==> src/rtl/deco_7seg_pkg.sv <==
// Shared types and glyph constants for the BCD/hex to seven-segment decoder.
// Segment vectors are packed {a,b,c,d,e,f,g}, active-high.
package deco_7seg_pkg;

    typedef logic [6:0] seg7_t;

    localparam seg7_t SEG_0     = 7'b1111110;
    localparam seg7_t SEG_1     = 7'b0110000;
    localparam seg7_t SEG_2     = 7'b1101101;
    localparam seg7_t SEG_3     = 7'b1111001;
    localparam seg7_t SEG_4     = 7'b0110011;
    localparam seg7_t SEG_5     = 7'b1011011;
    localparam seg7_t SEG_6     = 7'b1011111;
    localparam seg7_t SEG_7     = 7'b1110000;
    localparam seg7_t SEG_8     = 7'b1111111;
    localparam seg7_t SEG_9     = 7'b1111011;
    localparam seg7_t SEG_A     = 7'b1110111;
    localparam seg7_t SEG_B     = 7'b0011111;
    localparam seg7_t SEG_C     = 7'b1001110;
    localparam seg7_t SEG_D     = 7'b0111101;
    localparam seg7_t SEG_E     = 7'b1001111;
    localparam seg7_t SEG_F     = 7'b1000111;
    localparam seg7_t SEG_BLANK = 7'b0000000;

endpackage

==> src/rtl/deco_7seg_lut.sv <==
// Combinational 4-bit code to active-high segment pattern lookup.
module deco_7seg_lut
    import deco_7seg_pkg::*;
#(
    parameter bit HEX_MODE = 1'b0
) (
    input  logic [3:0] code_i,
    output seg7_t      seg_o
);

    seg7_t hex_seg;

    // Codes 10-15 fall back to blank unless hex glyphs are enabled.
    always_comb begin
        hex_seg = SEG_BLANK;
        case (code_i)
            4'hA:    hex_seg = SEG_A;
            4'hB:    hex_seg = SEG_B;
            4'hC:    hex_seg = SEG_C;
            4'hD:    hex_seg = SEG_D;
            4'hE:    hex_seg = SEG_E;
            4'hF:    hex_seg = SEG_F;
            default: hex_seg = SEG_BLANK;
        endcase
    end

    // Unknown input bits match no item and land on the blank default.
    always_comb begin
        seg_o = SEG_BLANK;
        case (code_i)
            4'h0:    seg_o = SEG_0;
            4'h1:    seg_o = SEG_1;
            4'h2:    seg_o = SEG_2;
            4'h3:    seg_o = SEG_3;
            4'h4:    seg_o = SEG_4;
            4'h5:    seg_o = SEG_5;
            4'h6:    seg_o = SEG_6;
            4'h7:    seg_o = SEG_7;
            4'h8:    seg_o = SEG_8;
            4'h9:    seg_o = SEG_9;
            4'hA, 4'hB, 4'hC, 4'hD, 4'hE, 4'hF:
                     seg_o = HEX_MODE ? hex_seg : SEG_BLANK;
            default: seg_o = SEG_BLANK;
        endcase
    end

endmodule

==> src/rtl/deco_7seg.sv <==
// Seven-segment decoder with registered, optionally inverted segment outputs.
module deco_7seg
    import deco_7seg_pkg::*;
#(
    parameter bit ACTIVE_LOW = 1'b0,
    parameter bit HEX_MODE   = 1'b0
) (
    input  logic clk,
    input  logic rst,
    input  logic ai,
    input  logic bi,
    input  logic ci,
    input  logic di,
    output logic Ao,
    output logic Bo,
    output logic Co,
    output logic Do,
    output logic Eo,
    output logic Fo,
    output logic Go
);

    localparam seg7_t SegOff = ACTIVE_LOW ? ~SEG_BLANK : SEG_BLANK;

    logic [3:0] code;
    seg7_t      lut_seg;
    seg7_t      seg_d;
    seg7_t      seg_q;

    assign code = {ai, bi, ci, di};

    deco_7seg_lut #(
        .HEX_MODE (HEX_MODE)
    ) u_lut (
        .code_i (code),
        .seg_o  (lut_seg)
    );

    assign seg_d = ACTIVE_LOW ? ~lut_seg : lut_seg;

    always_ff @(posedge clk) begin
        if (rst) begin
            seg_q <= SegOff;
        end else begin
            seg_q <= seg_d;
        end
    end

    assign {Ao, Bo, Co, Do, Eo, Fo, Go} = seg_q;

endmodule

==> config.mk <==
export PLATFORM = ihp-sg13g2
export DESIGN_NAME = deco_7seg
export DESIGN_NICKNAME = d
export VERILOG_FILES = /design/src/rtl/deco_7seg_pkg.sv /design/src/rtl/deco_7seg_lut.sv /design/src/rtl/deco_7seg.sv
export SDC_FILE = /design/constraint.sdc
export NUM_CORES = 1
export LEC_CHECK = 0
export ABC_CLOCK_PERIOD_IN_PS = 800
export BUFFER_PORTS_ARGS = -buffer_cell sg13g2_buf_2
export CAP_MARGIN = 5
export CELL_PAD_IN_SITES_DETAIL_PLACEMENT = 1
export CELL_PAD_IN_SITES_GLOBAL_PLACEMENT = 1
export CORE_AREA = 20 20 83 86
export CTS_CLUSTER_DIAMETER = 80
export CTS_CLUSTER_SIZE = 4
export DETAILED_ROUTE_END_ITERATION = 8
export DIE_AREA = 0 0 103 106
export PLACE_DENSITY_LB_ADDON = 0.1
export SYNTH_ARGS = -nofsm -noshare
export SYNTH_HDL_FRONTEND = slang
export SYNTH_HIERARCHICAL = 1
export SYNTH_SLANG_ARGS = --single-unit
export TNS_END_PERCENT = 10
==> constraint.sdc <==
create_clock -name clk -period 0.8 [get_ports clk]
set_input_delay 0.04 -clock clk [delete_from_list [all_inputs] [get_ports clk]]
set_output_delay 0.04 -clock clk [all_outputs]
set_load 0.005 [all_outputs]
Word level (Yosys, flattened, before mapping) --
Memory sizes are Yosys's and may differ from the RTL's. A register that Yosys moved wholly into a read port is not among the register bits. Index checks and enable logic that the tools add are counted.
Storage, ports and cells: memories 1, bits of input ports 6, bits in registers 0, output and inout port bits 7, memory bits (read-only) 112, word-level logic and storage cells 1
Memories:
- (name not given) | depth 16, bits a word 7, rd ports 1, clocked after memory_dff 1, write ports 0, RTL line deco_7seg_lut.sv:30 | case (code_i)

Longest topological paths before layout --
depth after elaboration 0, gate-level depth with buffers 5

Hierarchy --
The synthesis kept the hierarchy.
Modules (own cells, without submodules):
- deco_7seg | seq. area each 342.9 µm², area an instance 413.7 µm², cells each 15, instances 1
- deco_7seg_lut | seq. area each 0.0 µm², area an instance 273.9 µm², cells each 25, instances 1

Worst setup path before layout --
No wires, ideal clock.
kind input to register, start point input ci, end point register seg_q[0], data arrival time 0.433 ns, setup time 0.119 ns, slack 0.248 ns, required time 0.681 ns, cell stages on the path 5, cell sequence buf_8 > o21ai_1 > nand2_1 > a21oi_1 > nor2b_1
RTL lines:
- from (decl) | RTL line deco_7seg.sv:12 | input logic ci,
- to (decl) | RTL line deco_7seg.sv:28 | seg7_t seg_q;

==> results.md <==
- Vias in the first global route: around 340
- Yosys top cell by area: dfrbpq_1
- Power density cells: 903 mW/mm2
- Sequential share of the synthesized area: approximately 50%
- Critical-path maximum fanout: 8
- Simple-Gate Fraction of Synth Area: 23.7%
- # DRC: 0
- Via count: 307
- Setup TNS: 0 ns
- Synth top area cells: dfrbpq_1, nor2b_1, buf_16
- Setup repair bufs after CTS: 0
- Mux cell area share after synthesis: under 10%
- Crit start category: primary input
- Horiz. Die Dim: 103 um
- Syn. warnings: 4
- Pins over their fanout limit: 0
- MaxCap Viol Count: 0
- Initial core utilization: between 10% and 20%
- Period utilization: around two thirds
- ANT cells: 0
- Row cnt: 16
- Fillers: 300
- GRT Total Usage: approximately 1.8%
- Initial antenna violation count: 0
- P_leak: approximately 0.18 uW
- Final #Nets: 69
- Peak supply drop: slightly below 0.0005 V
- Final min period: around 0.53 ns
- DRT antenna net count: 0
- Synth Instances: 40
- Hold Fails Final Rpt: 0
- Clk root buf: buf_2
- CTS max path bufs: 2
- Status: complete, no violations
- Critical Path End Type: register
- Drt first pass iters: 2
- Top-area cell type share of the netlist area: ~50%
- Setup Crit Path Kind: primary input to register
- PortBufs: 12
- Ports: 13
- Compound-gate portion of the synthesized area: between 10% and 20%
- Gpl congestion: slightly below 0.5
- Area grow syn2layout: 19.0%
- Detailed Route Iter0 Violations: 41
- FMAX: ~1.9 GHz
- Clk sinks: 7
- Hold Buf Count CTS: 0
- CTS tree: done
- DRT Wirelength: 1250 um
- Pins over their slew limit: 0
- Tapcells inserted: 0
- Die area: between 0.01 and 0.015 mm2
- Placed instance area: just under 800 um2
- Final Cell Area: a little over 800 um2
- First-pass GRT wire length: roughly 2000 um
- Wire per inst: between 20 and 25 um
- H-tree depth: 1
- #FFs+latches synth: 7
- Post-cts sizing count: 0
- Slew headroom: around 96%
- Share of cells above drive strength 1: between 20% and 30%
- Grt ovf: 0
- Unrepaired setup endpoints after global routing: no
- Syn_area_per_cell: between 15 and 20 um2
- Synth unique cells: 16
- Via/cell ratio: slightly below 5
- Arrival @ worst endpoint: 0.55 ns
- Least-Margin Pin Slew: 0.112 ns
- Chip Height: 106 um
- Worst Hold Class: primary input to register
- Top Registers: seg_q (7)
- Fin util: a little over a fifth
- Total CTS buffers: 3
- CORE AREA: roughly 0.0038 mm2
- Most flop-heavy register: seg_q
- Largest register FFs: 7
- # setup viols final: 0
- Worst Path Required: around 0.82 ns
- Main combinational cell family by area after synthesis: simple AND/OR/NAND/NOR gates
- Largest net degree at the start of global routing: 9
- Xor/xnor cell area share of the yosys netlist: 0%
- Clock slew at reported path FFs: 0.04 ns
- Synthesized cell area: between 600 and 700 um2
-- cells in the final DEF, fill, tap and decap left out --
master / instances
nand2b_1: 1
o21ai_1: 3
nor2_1: 3
or2_2: 1
inv_1: 3
and2_1: 1
dfrbpq_1: 7
buf_2: 15
nand3_1: 1
buf_1: 2
nand2_1: 3
nor2b_1: 9
a21oi_1: 3
tiehi: 7
a22oi_1: 2
mux2_1: 1
-- worst max-delay path: stages --
cell and delay, ns:
buf_2 0.10, buf_1 0.09, a22oi_1 0.09, nor2b_1 0.12, nor2b_1 0.10
-- synthesized netlist by cell type --
master and count:
nor2_1 3, nand2b_1 1, dfrbpq_1 7, and2_1 1, nand3_1 1, tiehi 1
inv_1 2, nand2_1 3, o21ai_1 3, buf_8 1, nor2b_1 9, a21oi_1 3
buf_16 1, a22oi_1 2, or2_2 1, mux2_1 1
-- worst paths after layout --
check | startpoint | end | slack (ns) | cells past startpoint
worst max-delay path | bi | seg_q[3] | 0.27 | 5
worst min-delay path | rst | seg_q[2] | 0.05 | 2
-- cell families after synthesis --
family                 after synthesis
AND/OR/NAND/NOR                     19
flip-flops                           7
buffers and inverters                4
multiplexers                         1
other                                1
AO/OA/AOI/OAI                        8
-- stage by stage --
step / hold slack, ns / setup WS [ns] / total power, uW / cells
finish: 0.0481 / 0.272 / 739 / 62
global route: 0.0560 / 0.210 / 773 / 62
CTS: 0.0493 / 0.251 / 748 / 62
detailed placement: 0.210 / 0.0964 / 595 / 58
global placement: 0.210 / 0.111 / 596 / 58
floorplan: 0.0928 / 0.248 / 567 / 46
-- power breakdown --
part	internal [uW]	total (uW)	switching, uW
Combinational	45.7	87.2	41.4
Sequential	497	500	2.96
Clock	77.6	152	74.3
-- cell type report --
type / instances / area (um2) / share of cell area (%)
Timing Repair Buffer: 14 / 123 / 15.1
Inverter: 2 / 10.9 / 1.33
Clock buffer: 3 / 27.2 / 3.33
Sequential cell: 7 / 343 / 41.9
Multi-Input combinational cell: 28 / 258 / 31.5
Clock inverter: 1 / 5.44 / 0.665
Tie cell: 7 / 50.8 / 6.21
-- layer usage --
layer | global-route usage [%] | wire (um)
Metal3 | 2.96 | 654
Metal4 | 0 | 7
Metal5 | 0 | 0
Metal2 | 4.23 | 590
No activity file was read; power rests on OpenSTA's default activity.
